<file path="config.mk">
export PLATFORM = asap7
export DESIGN_NAME = nibble_serial_subtractor
export DESIGN_NICKNAME = d
export VERILOG_FILES = /design/src/rtl/nibble_serial_subtractor.sv
export SDC_FILE = /design/constraint.sdc
export NUM_CORES = 1
export LEC_CHECK = 0
export ABC_AREA = 1
export BUFFER_PORTS_ARGS = -buffer_cell BUFx2_ASAP7_75t_R
export CAP_MARGIN = 20
export CORE_AREA = 1 1 11.3 11.5
export CORNER = TC
export DETAILED_ROUTE_END_ITERATION = 10
export DIE_AREA = 0 0 12.3 12.5
export PLACE_DENSITY = 0.66
export SLEW_MARGIN = 20
export SYNTH_ARGS = -nofsm -noshare
export SYNTH_HDL_FRONTEND = slang
export SYNTH_SLANG_ARGS = --single-unit
</file>
<file path="constraint.sdc">
# times in ps, capacitances in fF
create_clock -name clk -period 394 [get_ports clk]
set_input_delay 19.7 -clock clk [delete_from_list [all_inputs] [get_ports clk]]
set_output_delay 19.7 -clock clk [all_outputs]
set_load 3 [all_outputs]
</file>
<file path="src/rtl/nibble_serial_subtractor.sv">
// Serial WIDTH-bit subtractor: one nibble per clock through a 4-bit carry-lookahead slice.
// Define SUB_OVERFLOW_EN to add the signed-overflow output ovf.
module nibble_serial_subtractor #(
  parameter int WIDTH = 16
) (
  input  logic             clk,
  input  logic             rst,
  input  logic             start,
  input  logic [WIDTH-1:0] a,
  input  logic [WIDTH-1:0] b,
  output logic             busy,
  output logic             done,
  output logic             bout,
`ifdef SUB_OVERFLOW_EN
  output logic             ovf,
`endif
  output logic [WIDTH-1:0] diff
);

  localparam int NIB = WIDTH / 4;
  localparam int KW  = (NIB > 1) ? $clog2(NIB) : 1;
  localparam logic [KW-1:0] LASTK = KW'(NIB - 1);

  typedef enum logic [1:0] {IDLE, RUN, DONE} state_t;

  state_t           state;
  state_t           nextstate;
  logic [WIDTH-1:0] areg;
  logic [WIDTH-1:0] breg;
  logic [KW-1:0]    k;
  logic             c;
  logic             accept;
  logic             lastnib;

  logic [3:0] anib;
  logic [3:0] bnib;
  logic [3:0] g;
  logic [3:0] p;
  logic       c1;
  logic       c2;
  logic       c3;
  logic       c4;
  logic [3:0] s;

  assign accept  = start && (state != RUN);
  assign lastnib = (k == LASTK);

  always_ff @(posedge clk or posedge rst) begin
    if (rst) state <= IDLE;
    else     state <= nextstate;
  end

  always_comb begin
    nextstate = state;
    case (state)
      IDLE:    if (start) nextstate = RUN;
      RUN:     if (lastnib) nextstate = DONE;
      DONE:    nextstate = start ? RUN : IDLE;
      default: nextstate = IDLE;
    endcase
  end

  always_comb begin
    busy = (state == RUN);
    done = (state == DONE);
  end

  // Subtraction as a + ~b + c with c seeded to 1; generate/propagate lookahead for one nibble.
  always_comb begin
    anib = areg[{k, 2'b00} +: 4];
    bnib = ~breg[{k, 2'b00} +: 4];
    g    = anib & bnib;
    p    = anib ^ bnib;
    c1   = g[0] | (p[0] & c);
    c2   = g[1] | (p[1] & g[0]) | (p[1] & p[0] & c);
    c3   = g[2] | (p[2] & g[1]) | (p[2] & p[1] & g[0]) | (p[2] & p[1] & p[0] & c);
    c4   = g[3] | (p[3] & g[2]) | (p[3] & p[2] & g[1]) | (p[3] & p[2] & p[1] & g[0])
         | (&p & c);
    s    = p ^ {c3, c2, c1, c};
  end

  always_ff @(posedge clk or posedge rst) begin
    if (rst) begin
      areg <= '0;
      breg <= '0;
      k    <= '0;
      c    <= 1'b1;
      diff <= '0;
      bout <= 1'b0;
`ifdef SUB_OVERFLOW_EN
      ovf  <= 1'b0;
`endif
    end else if (accept) begin
      areg <= a;
      breg <= b;
      k    <= '0;
      c    <= 1'b1;
      diff <= '0;
      bout <= 1'b0;
`ifdef SUB_OVERFLOW_EN
      ovf  <= 1'b0;
`endif
    end else if (state == RUN) begin
      diff[{k, 2'b00} +: 4] <= s;
      c <= c4;
      k <= k + 1'b1;
      if (lastnib) begin
        bout <= ~c4;
`ifdef SUB_OVERFLOW_EN
        // s[3] is the final sign bit of diff, not yet visible in the register.
        ovf  <= (areg[WIDTH-1] != breg[WIDTH-1]) && (s[3] != areg[WIDTH-1]);
`endif
      end
    end
  end

endmodule

</file>
---- Word-level counts from Yosys, hierarchy flattened ----
Index checks and enable logic that the tools add are counted.
word-level totals
  bits in registers ....................... 54
  latch bits .............................. 0
  memory bits (writable) .................. 0
  ROM bits ................................ 0
  bits of input ports ..................... 35
  output and inout bits ................... 19
  word-level logic and storage cells ...... 70
  memories kept ........................... 0
operators by class
  $add $sub $neg .......................... 2
  $mul .................................... 0
  divide/modulo/power cells ............... 0
  magnitude comparators ................... 0
  equal/unequal tests ..................... 6
  shift operators ......................... 4
  multiplexer cells ....................... 14
  bitwise logic cells ..................... 30
  reductions and logical operators ........ 7
operators with widths
  cell                                                   count
  two-way mux 16 bit                                     2
  indexed part select 16 x 5 -> 4 bit                    2
  bitwise mux 16 bit                                     1
  variable shift 4 x 6 -> 16 bit, first input constant   1
  indexed part select 4 x 6 -> 16 bit                    1
  bitwise AND 1 bit                                      15
  bitwise OR 1 bit                                       10
  two-way mux 2 bit                                      4
  XOR 4 bit                                              2
  two-way mux 1 bit                                      6
  negator 4 -> 6 bit                                     1
  one-hot mux 2 bit (3 select lines)                     1
  bitwise AND 4 bit                                      1
  equality test 2 bit, second input constant             2
  inequality test 2 x 1 -> 1 bit, second input constant  2
  inverter 4 bit                                         1
  AND reduction 2 bit                                    2
  AND reduction 4 bit                                    1
  nonzero test 2 bit                                     2
  adder 2 x 1 -> 2 bit, second input constant            1
  equality test 2 x 1 -> 1 bit, second input constant    1
  zero test 2 bit                                        1
  inequality test 2 bit, second input constant           1
  logical AND 1 bit                                      1
  inverter 1 bit                                         1

---- Logic depth before layout (Yosys ltp) ----
Gate-level depths: netlist of the first run.
  depth after elaboration ................. 12
  mapped depth ............................ 12

---- Worst setup path before layout of the first run ----
Ideal clock, no wire load.
  path type ............................... register to register
  start ................................... reg k[0]
  end ..................................... reg diff[13]
  arrival time ............................ 305.8 ps
  data required time ...................... 371.9 ps
  path slack .............................. 66.1 ps
  cell stages (with the launch flop) ...... 11
  buffers on the path ..................... 2
  path through ............................ DFFASRHQNx1 > BUFx12f > BUFx12f > AND2x4 > AOI22x1 > NAND2x2 > FAx1 > INVx1 > FAx1 > INVx1 > AO32x1
between the ends
  cells in the longest elaborated chain, start to end .. 12
  elaborated cells between the ends (all ways) .. 27
  those cells by class .................... 1 x add/sub; 4 x shift; 3 x mux; 19 x bitwise
ends and longest elaborated chain
  item                                                                       RTL line  source
  start: declaration                                                         30        logic [KW-1:0] k;
  start signal: assignment                                                   106       k <= k + 1'b1;
  indexed part select 16 x 5 -> 4 bit                                        71        bnib = ~breg[{k, 2'b00} +: 4];
  inverter 4 bit                                                             71
  XOR 4 bit / bitwise AND 4 bit (equally long branches)                      73, 72
  bitwise AND 1 bit                                                          76        c3 = g[2] | (p[2] & g[1]) | (p[2] & p[1] & g[0]) | (p[2] & p[1] & p[0] & c);
  bitwise OR 1 bit / bitwise AND 1 bit (equally long branches) (2 in a row)  76
  bitwise OR 1 bit                                                           76
  XOR 4 bit                                                                  79        s = p ^ {c3, c2, c1, c};
  indexed part select 4 x 6 -> 16 bit                                        104       diff[{k, 2'b00} +: 4] <= s;
  bitwise mux 16 bit *                                                       104
  two-way mux 16 bit *                                                       103       end else if (state == RUN) begin
  two-way mux 16 bit *                                                       93        end else if (accept) begin
  end signal: indexed assignment                                             104
  end: declaration                                                           17        output logic [WIDTH-1:0] diff
Every way passes the cells marked *; elsewhere a longest branch is shown, timed or not. The select of a mux whose other input is x is not followed.
A chain may end at the register's enable or synchronous reset.

---- Worst setup path in the final report of the first run ----
  start ................................... reg k[0]
  end ..................................... reg diff[5]
The elaborated chain is that of the path after synthesis.

==> results of run 1 <==
## power by group through the flow
stage	combinational (W)	sequential [W]	clock, W
finish	0.000716	0.000314	0.0000672
global route	0.000757	0.000320	0.0000741
CTS	0.000719	0.000316	0.0000693
detailed placement	0.000707	0.000321	0
global placement	0.000699	0.000321	0
floorplan	0.000648	0.000310	0
## worst max-delay path, cell delays in order, from the launching register on
cell and delay [ps]:
DFFASRHQNx1 86, BUFx6f 34, INVx5 18, NOR2x1 16, OAI21x1 12, NAND2x1 23, INVx2 16, FAx1 23
INVx1 18, FAx1 43, INVx1 22, AO32x1 30
## cells by family after synthesis
kind of cell | count (synthesis)
adder cells (fa/ha/maj) | 2
flip-flops | 54
AND/OR/NAND/NOR | 119
buffers and inverters | 79
XOR/XNOR | 2
AO/OA/AOI/OAI | 87
other | 1
## through the flow
step                      hold WS, ps  power [W]  cell area (um2)  util, %  setup WS (ps)
after floorplan                  26.8   0.000959             49.1        -           66.1
after global placement           44.1    0.00102             54.2     51.5           53.1
after detailed placement         44.4    0.00103             54.2     51.5           41.9
after CTS                        4.33    0.00110             59.7     56.7           36.8
after global routing             1.37    0.00115             59.7     56.7           20.3
final                            5.91    0.00110             59.7     56.7           33.4
## what timing repair did
item | in CTS | in global routing
setup buffers | 0 | 0
gates resized for setup | 0 | 0
endpoints found under the hold margin | 62 | 0
hold buffers | 68 | 0
## layout by cell type, fill, tap and decap left out
master       netlist  final
BUFx2              8    126
NOR2x1            69     69
INVx1             58     57
DFFASRHQNx1       54     54
TIEHIx1            1     54
AO21x1            35     35
NAND2x1           29     29
OAI21x1           20     20
AOI21x1           14     14
AO32x1             8      8
NAND2x2            6      6
AND2x2             5      5
INVx2              4      5
NOR2x2             5      5
AOI22x1            4      4
AO22x2             4      4
BUFx6f             3      4
BUFx3              0      4
OR2x2              2      2
FAx1               2      2
INVx5              1      1
INVx4              1      1
AND2x4             1      1
OA21x2             1      1
XNOR2x2            1      1
OA211x2            1      1
NAND3x2            1      1
XOR2x2             1      1
AND3x1             1      1
BUFx8              0      1
## metal layers
metal | part of all wire (%) | track usage (%)
M7 | 0 | 0
M5 | 3.3 | 2.26
M4 | 6.9 | 2.46
M3 | 52 | 16.1
M2 | 37 | 15.4
M6 | 0 | 0
## worst max-delay path by stage
stage	startpoint	to	slack (ps)	depth (start not counted)
global placement	k[0]$_DFFE_PP0P_	diff[9]$_DFFE_PP0P_	53	11
floorplan	k[0]$_DFFE_PP0P_	diff[13]$_DFFE_PP0P_	66	10
finish	k[0]$_DFFE_PP0P_	diff[5]$_DFFE_PP0P_	33	11
CTS	k[0]$_DFFE_PP0P_	diff[13]$_DFFE_PP0P_	37	11
detailed placement	k[0]$_DFFE_PP0P_	diff[5]$_DFFE_PP0P_	42	11
global route	k[0]$_DFFE_PP0P_	diff[5]$_DFFE_PP0P_	20	11
## flip-flops by register name (all words and copies together), names as in the netlist
| register | cells |
|---|---|
| areg | 16 |
| bout | 1 |
| breg | 16 |
| c | 1 |
| diff | 16 |
| k | 2 |
| state | 2 |
## cell type report
class / count / area [um2] / share of cell area, %
repair buffers: 129 / 9.75 / 16.3
tie cells: 54 / 2.36 / 3.96
clock buffers: 6 / 0.539 / 0.904
flip-flops and latches: 54 / 20.5 / 34.3
inverters: 64 / 2.97 / 4.98
well taps: 76 / 2.22 / 3.71
multi-input cells: 210 / 21.4 / 35.8
==> impl_metrics.csv, run 1 <==
group,metric,value,unit
flow_run,max_cap_violations,0,
synth,ys.flop_type,"DFFASRHQNx1",
worst_hold_path,min_path_cells,4,
timing,min_period,361,ps
final_layout,drive_above_1_share,32.9,%
pwr,pwr-share-clk,6.1,%
floorplan,die_h,12.5,um
synth,synth_top_cell_by_area,"DFFASRHQNx1",
floorplan,fp-row-count,38,
synth,synth_area_leaders,"DFFASRHQNx1 44%, NOR2x1 13%, AO21x1 6.5%",
clock_network,tritoncts,"done",
clock_network,cts_buffer_depth,2,
drt,drt_iter0_markers,107,
drt,routed_wl,849,um
timing,final-max-slew-violation-count,0,
floorplan,core,105,um2
timing,clock-skew-final,6.15,ps
placement,port_buffers,53,
drt,m3_length,443,um
timing,finalSetupViolCount,0,
worst_setup_path,worstReg2RegEnd,"diff[5]$_DFFE_PP0P_",
clock_network,htree_levels,2,
timing,rsz0062_at_grt,"no",
placement,dp_cells,519,
drt,m4RoutedLength,59,um
worst_hold_path,holdPathEnd,"areg[0]$_DFFE_PP0P_",
pwr,power_frac_seq,28.7,%
final_layout,nFillCells,606,
pwr,p_sw_share,49.0,%
timing,finalSetupTns,0,ps
floorplan,start_util,44.4,%
synth,yosysTopAreaCellShare,43.8,%
timing,hold_violations,0,
timing,post-route-period-util,91.5,%
global_route,overflow,0,
worst_setup_path,worstSetupPathType,"flip-flop to flip-flop",
floorplan,die_w,12.3,um
worst_setup_path,worst-r2r-setup-slack,33,ps
drt,firstDrtPassIters,4,
final_layout,layout.nets,555,
pwr,leakage,37.6,nW
run_status,status,"finished clean",
global_route,grt_max_degree,29,
global_route,first_global_vias,3344,
final_layout,antenna_cells,0,
timing,worst_pin_slew,132,ps
worst_setup_path,critPathCaptureType,"flip-flop",
worst_setup_path,worstPathMaxFanout,14,
drt,vias_per_cell,5.57,
synth,yosysMostFrequentCell,"NOR2x1",
synth,synth_xor_area_share,0.686,%
worst_hold_path,holdCritStartpoint,"a[0]",
clock_network,root_buffer,"BUFx2",
synth,yosysWarnings,1,
worst_setup_path,start_kind,"flip-flop",
worst_setup_path,critPathArrivalTime,401,ps
synth,netlist_instances,344,
final_layout,layout-area-overhead-vs-synth,27.6,%
synth,async_flop_share,100,%
pwr,power.switching,0.000538,W
global_route,grt_pass1_wl,1470,um
floorplan,dieArea,154,um2
clock_network,clk_pin_slew,44,ps
floorplan,io_pins,54,
worst_setup_path,timing.rr.start,"k[0]$_DFFE_PP0P_",
drt,route.detailed.drc,0,
worst_setup_path,worstPathRequired,434,ps
synth,synth_compound_area_share,20.0,%
placement,dp_hpwl,648,um
timing,max_slew_margin,58.6,%
drt,antenna_left,0,
synth,yosys-top-cells-count,"69 x NOR2x1, 58 x INVx1, 54 x DFFASRHQNx1",
drt,wl_per_cell,1.43,um
clock_network,clock_latency,59,ps
synth,synthDistinctLibCells,30,
pwr,ir_worst_vdd,0.00612,V
synth,synth_comb_area_leader,"simple AND/OR/NAND/NOR gates",
worst_setup_path,worstRegToRegCells,11,
clock_network,cts_sinks,54,
worst_hold_path,holdCritPathClass,"input port to flip-flop",
synth,synth-simple-area-share,24.2,%
synth,synth-seq-cells,54,
pwr,pwr-share-comb,65.2,%
synth,synthAdderAreaFrac,0.873,%
final_layout,fin_cells,593,
drt,wl_m2,318,um
pwr,p_per_area,18400,nW/um2
timing,timing.fmax,2770,MHz
clock_network,numCtsBuffers,5,
pwr,internal-power,0.000559,W
synth,avgSynthCellArea,0.136,um2
synth,ys_seq_area_share,43.8,%
global_route,track_usage,7.45,%
synth,synth_area,46.8,um2
drt,num_vias,3303,
placement,place_congestion,0.577,
Power figures use the tool's default switching activity.
==> run 2, diff against run 1 <==
- PLACE_DENSITY: 0.66 -> unset
- PLACE_DENSITY_LB_ADDON: unset -> 0.05
==> run 2 against run 1 <==
Total power up 1.7%. Highest routed layer unchanged. Register-to-register slack worse by 6 ps. Largest cell class unchanged. Worst hold slack worse by 1.8 ps. Die area unchanged. Combinational power about the same. Via count up 2.4%.
==> impl_metrics.csv, run 2 (synthesized netlist as in run 1, its figures left out) <==
group,metric,value,unit
run_status,status,"finished clean",
placement,port_buffers,53,
clock_network,numCtsBuffers,5,
clock_network,clock_latency,60,ps
timing,finalSetupTns,0,ps
worst_setup_path,path_cells,"BUFx3 > AND2x4 > AOI22x1 > NAND2x2 > FAx1 > INVx1 > FAx1 > INVx1 > AO32x1",
floorplan,dieArea,154,um2
pwr,ir_worst_vdd,0.00663,V
timing,timing.fmax,2720,MHz
pwr,power_frac_seq,28.3,%
final_layout,most-common-layout-cells,"141 x BUFx2, 69 x NOR2x1, 57 x INVx1",
drt,wl_per_cell,1.41,um
worst_setup_path,critPathCaptureType,"flip-flop",
final_layout,nFillCells,613,
clock_network,htree_levels,2,
timing,clock-skew-final,7.06,ps
timing,post-route-period-util,93.2,%
final_layout,drive_above_1_share,35.0,%
flow_run,max_cap_violations,0,
drt,num_vias,3381,
clock_network,tritoncts,"done",
floorplan,io_pins,54,
worst_setup_path,slowest_delay,102,ps
worst_setup_path,path_buf_inv,3,
timing,final-max-slew-violation-count,0,
drt,firstDrtPassIters,4,
pwr,internal-power,0.000572,W
final_layout,mostFrequentLayoutCell,"BUFx2",
placement,dpl_worst_slack,34.5,ps
timing,worst_pin_slew,139,ps
global_route,first_global_vias,3157,
timing,max_slew_margin,56.5,%
pwr,leakage,38.7,nW
worst_setup_path,worstPathMaxFanout,7,
clock_network,cts_setup_buffers,0,
drt,route.detailed.drc,0,
global_route,overflow,0,
timing,min_period,367,ps
floorplan,fp-row-count,38,
worst_setup_path,worst-r2r-setup-slack,27,ps
pwr,pwr-share-clk,7.6,%
worst_setup_path,worstSetupPathType,"flip-flop to flip-flop",
worst_setup_path,cp_slowest_cell,"DFFASRHQNx1",
clock_network,root_buffer,"BUFx2",
worst_hold_path,holdCritPathClass,"input port to flip-flop",
pwr,p_per_area,18300,nW/um2
clock_network,cts_buffer_depth,2,
placement,place_congestion,0.582,
final_layout,layout.nets,570,
worst_setup_path,critPathArrivalTime,411,ps
pwr,p_sw_share,48.7,%
pwr,power.switching,0.000544,W
worst_setup_path,worstPathRequired,438,ps
timing,hold_violations,0,
drt,vias_per_cell,5.54,
global_route,track_usage,7.37,%
pwr,pwr-share-comb,64.1,%
worst_setup_path,path_delay_family,"flip-flops",
worst_setup_path,start_kind,"flip-flop",
timing,worst_slack,27.0,ps
placement,dp_hpwl,652,um
floorplan,die_w,12.3,um
drt,drt_iter0_markers,60,
floorplan,die_h,12.5,um
timing,rsz0062_at_grt,"no",
clock_network,cts_sinks,54,
timing,finalSetupViolCount,0,
final_layout,antenna_cells,0,
floorplan,core,105,um2
global_route,grt_pass1_wl,1450,um
final_layout,reg_top3,"areg: 16 flops, breg: 16 flops, diff: 16 flops",
drt,routed_wl,863,um
floorplan,start_util,44.4,%
global_route,grt_max_degree,43,
final_layout,layout-area-overhead-vs-synth,30.2,%
drt,antenna_left,0,
clock_network,clk_pin_slew,47,ps
-- run 2: cell types whose count changed in the layout (fill, tap and decap cells not counted), sizes merged --
cell | before | now
BUF | 135 | 152
-- run 2: area by class of cell --
type / count / area (um2) / area share [%]
clock buffer: 8 / 0.816 / 1.34
sequential: 54 / 20.5 / 33.6
inverter: 64 / 2.97 / 4.88
tap: 76 / 2.22 / 3.64
tie: 54 / 2.36 / 3.88
timing repair buffer: 144 / 10.7 / 17.5
multi-input combinational: 210 / 21.4 / 35.1
-- run 2: final timing paths --
path / startpoint / cells past startpoint / endpoint
setup / recovery: k[0]$_DFFE_PP0P_ / 9 / diff[1]$_DFFE_PP0P_
hold / removal: a[1] / 4 / areg[1]$_DFFE_PP0P_
setup reg to reg: k[0]$_DFFE_PP0P_ / 9 / diff[1]$_DFFE_PP0P_
hold reg to reg: diff[12]$_DFFE_PP0P_ / 2 / diff[12]$_DFFE_PP0P_
max in group asynchronous: rst / 5 / areg[7]$_DFFE_PP0P_
min in group asynchronous: rst / 4 / diff[4]$_DFFE_PP0P_
-- run 2: metrics by stage --
stage	instances	total power [W]	hold slack [ps]	instance area (um2)	util, %
after floorplan	397	0.000959	26.8	49.1	-
after global placement	520	0.00102	44.2	54.1	51.4
after detailed placement	520	0.00103	44.5	54.1	51.4
after CTS	596	0.00112	1.63	59.9	56.9
after global routing	610	0.00117	0.187	60.9	57.9
final	610	0.00112	4.09	60.9	57.9
-- run 2: worst min-delay path: stages --
cell	delay (ps)
BUFx2	15
BUFx2	17
BUFx2	17
AO21x1	19
-- run 2: repair_timing --
item / CTS / global route
hold buffers: 68 / 14
endpoints found under the hold margin: 63 / 14
gates resized for setup: 0 / 0
-- run 2: power by group through the flow --
stage	logic, W	registers [W]	clock network, W
after CTS	0.000719	0.000317	0.0000876
after global placement	0.000701	0.000324	0
after detailed placement	0.000707	0.000323	0
final	0.000715	0.000316	0.0000848
after global routing	0.000761	0.000322	0.0000916
after floorplan	0.000648	0.000310	0
-- run 2: per-layer routing --
metal / GRT usage, % / wire length [um] / vias up
M4: 2.17 / 62 / 33
M2: 16.5 / 338 / 1831
M1: - / - / 1384
M5: 2.28 / 30 / 0
M3: 15.0 / 431 / 133
M6: 0 / 0 / 0
M7: 0 / 0 / -
==> run 3, diff against run 2 <==
- clock period: 394 -> 463 ps (I/O delays scaled with it)
==> run 3 against run 2 <==
Worst hold slack gained 3.8 ps. Routed wire length shrank 1.4%. First-iteration DRC count grew 40%. Non-clock buffer count shrank 17. Worst setup slack gained 72 ps. Total power shrank 17%. Critical path depth is the same. Register-to-register slack gained 72 ps. Critical path type unchanged. Critical endpoint unchanged.
==> impl_metrics.csv, run 3 (synthesized netlist as in run 1, its figures left out) <==
group,metric,value,unit
timing,worst_pin_slew,136,ps
pwr,pwr-share-clk,6.1,%
worst_setup_path,path_buf_inv,3,
drt,routed_wl,851,um
floorplan,io_pins,54,
worst_setup_path,worstPathMaxFanout,13,
clock_network,clk_pin_slew,45,ps
worst_setup_path,critPathArrivalTime,409,ps
timing,max_slew_margin,57.5,%
drt,antenna_left,0,
final_layout,most-common-layout-cells,"128 x BUFx2, 69 x NOR2x1, 57 x INVx1",
global_route,track_usage,7.41,%
clock_network,tritoncts,"done",
final_layout,nFillCells,641,
global_route,overflow,0,
pwr,p_sw_share,49.7,%
timing,clock-skew-final,7.02,ps
worst_setup_path,path_delay_family,"buffers and inverters",
timing,final-max-slew-violation-count,0,
drt,wl_per_cell,1.44,um
final_layout,mostFrequentLayoutCell,"BUFx2",
worst_setup_path,start_kind,"flip-flop",
timing,timing.fmax,2750,MHz
placement,place_congestion,0.585,
timing,finalSetupViolCount,0,
drt,num_vias,3286,
final_layout,multiInputGateArea,21.4,um2
placement,dp_hpwl,633,um
clock_network,root_buffer,"BUFx2",
final_layout,layout.nets,553,
clock_network,cts_setup_buffers,0,
final_layout,register_area,20.5,um2
timing,rsz0062_at_grt,"no",
pwr,power.switching,0.000459,W
timing,hold_violations,0,
final_layout,reg_top3,"areg: 16 flops, breg: 16 flops, diff: 16 flops",
worst_hold_path,holdCritPathClass,"input port to flip-flop",
floorplan,start_util,44.4,%
flow_run,max_cap_violations,0,
drt,route.detailed.drc,0,
worst_setup_path,crit_end,"diff[1]$_DFFE_PP0P_",
pwr,internal-power,0.000465,W
global_route,grt_pass1_wl,1460,um
timing,finalSetupTns,0,ps
pwr,pwr-share-comb,65.2,%
floorplan,dieArea,154,um2
floorplan,core,105,um2
final_layout,antenna_cells,0,
worst_setup_path,worstRegToRegCells,9,
worst_setup_path,worstReg2RegEnd,"diff[1]$_DFFE_PP0P_",
pwr,power_frac_seq,28.7,%
final_layout,drive_above_1_share,32.8,%
clock_network,clock_latency,60,ps
worst_setup_path,slowest_delay,80,ps
placement,port_buffers,53,
timing,post-route-period-util,78.6,%
worst_setup_path,cp_slowest_cell,"DFFASRHQNx1",
clock_network,htree_levels,2,
timing,min_period,364,ps
worst_setup_path,startpoint,"k[1]$_DFFE_PP0P_",
worst_setup_path,worstSetupPathType,"flip-flop to flip-flop",
worst_setup_path,worst-r2r-setup-slack,99,ps
clock_network,numCtsBuffers,5,
pwr,leakage,36.8,nW
global_route,first_global_vias,3187,
worst_setup_path,timing.rr.start,"k[1]$_DFFE_PP0P_",
pwr,p_per_area,15600,nW/um2
worst_setup_path,path_cells,"BUFx3 > AND2x4 > AOI22x1 > NAND2x2 > FAx1 > INVx1 > FAx1 > INVx1 > AO32x1",
final_layout,layout-area-overhead-vs-synth,26.7,%
drt,drt_iter0_markers,84,
worst_setup_path,critPathCaptureType,"flip-flop",
floorplan,fp-row-count,38,
pwr,ir_worst_vdd,0.00593,V
floorplan,die_w,12.3,um
worst_setup_path,worstPathRequired,507,ps
timing,fin_hold_ws,7.85,ps
global_route,grt_max_degree,36,
clock_network,cts_buffer_depth,2,
drt,vias_per_cell,5.55,
clock_network,cts_sinks,54,
floorplan,die_h,12.5,um
worst_setup_path,cp.depth,9,
run_status,status,"finished clean",
drt,firstDrtPassIters,3,
-- run 3: final cells by class --
cell class,count,area share (%)
Multi-Input combinational cell,210,36.1
Timing Repair Buffer,127,15.8
Tie cell,54,3.99
Clock buffer,7,0.861
Tap cell,76,3.74
Inverter,64,5.02
Sequential cell,54,34.5
-- run 3: timing repair --
action	CTS	global route
hold buffers	67	1
resized for setup	0	0
endpoints found under the hold margin	61	1
-- run 3: power by group through the flow --
stage                     combinational, W   clock, W  sequential (W)
after global routing              0.000638  0.0000612        0.000271
after CTS                         0.000607  0.0000577        0.000266
after global placement            0.000592          0        0.000272
after floorplan                   0.000552          0        0.000264
after detailed placement          0.000597          0        0.000272
final                             0.000602  0.0000564        0.000266
-- run 3: layer usage --
layer	track usage, %	part of all wire [%]	up-vias	routed length [um]
M4	2.49	6.1	31	52
M5	2.61	4.6	0	39
M2	16.0	40	1795	341
M6	0	0	0	0
M1	-	-	1349	-
M7	0	0	-	0
M3	15.1	49	111	418
-- run 3: worst min path at each step --
| stage | start | to | slack, ps | cells after the start |
|---|---|---|---|---|
| after global routing | a[15] | areg[15]$_DFFE_PP0P_ | 4 | 4 |
| after CTS | rst | breg[7]$_DFFE_PP0P_ | 0.5 | 3 |
| after global placement | b[11] | breg[11]$_DFFE_PP0P_ | 48 | 2 |
| after floorplan | start | state[0]$_DFFE_PP0P_ | 30 | 1 |
| after detailed placement | a[6] | areg[6]$_DFFE_PP0P_ | 48 | 2 |
| final | b[13] | breg[13]$_DFFE_PP0P_ | 8 | 4 |
-- run 3: stage by stage --
| step | util (%) | setup slack [ps] | instances | total power (W) | instance area, um2 |
|---|---|---|---|---|---|
| 3_3_place_gp | 51.1 | 112 | 517 | 0.000864 | 53.8 |
| 6_report | 56.3 | 98.9 | 592 | 0.000925 | 59.3 |
| 3_5_place_dp | 51.1 | 107 | 517 | 0.000868 | 53.8 |
| 4_1_cts | 56.2 | 99.3 | 591 | 0.000931 | 59.2 |
| 5_1_grt | 56.3 | 86.2 | 592 | 0.000970 | 59.3 |
| 2_1_floorplan | - | 135 | 397 | 0.000816 | 49.1 |
-- run 3: worst min-delay path: stages --
cell    delay (ps)
BUFx2           15
BUFx2           17
BUFx2           17
AO21x1          19
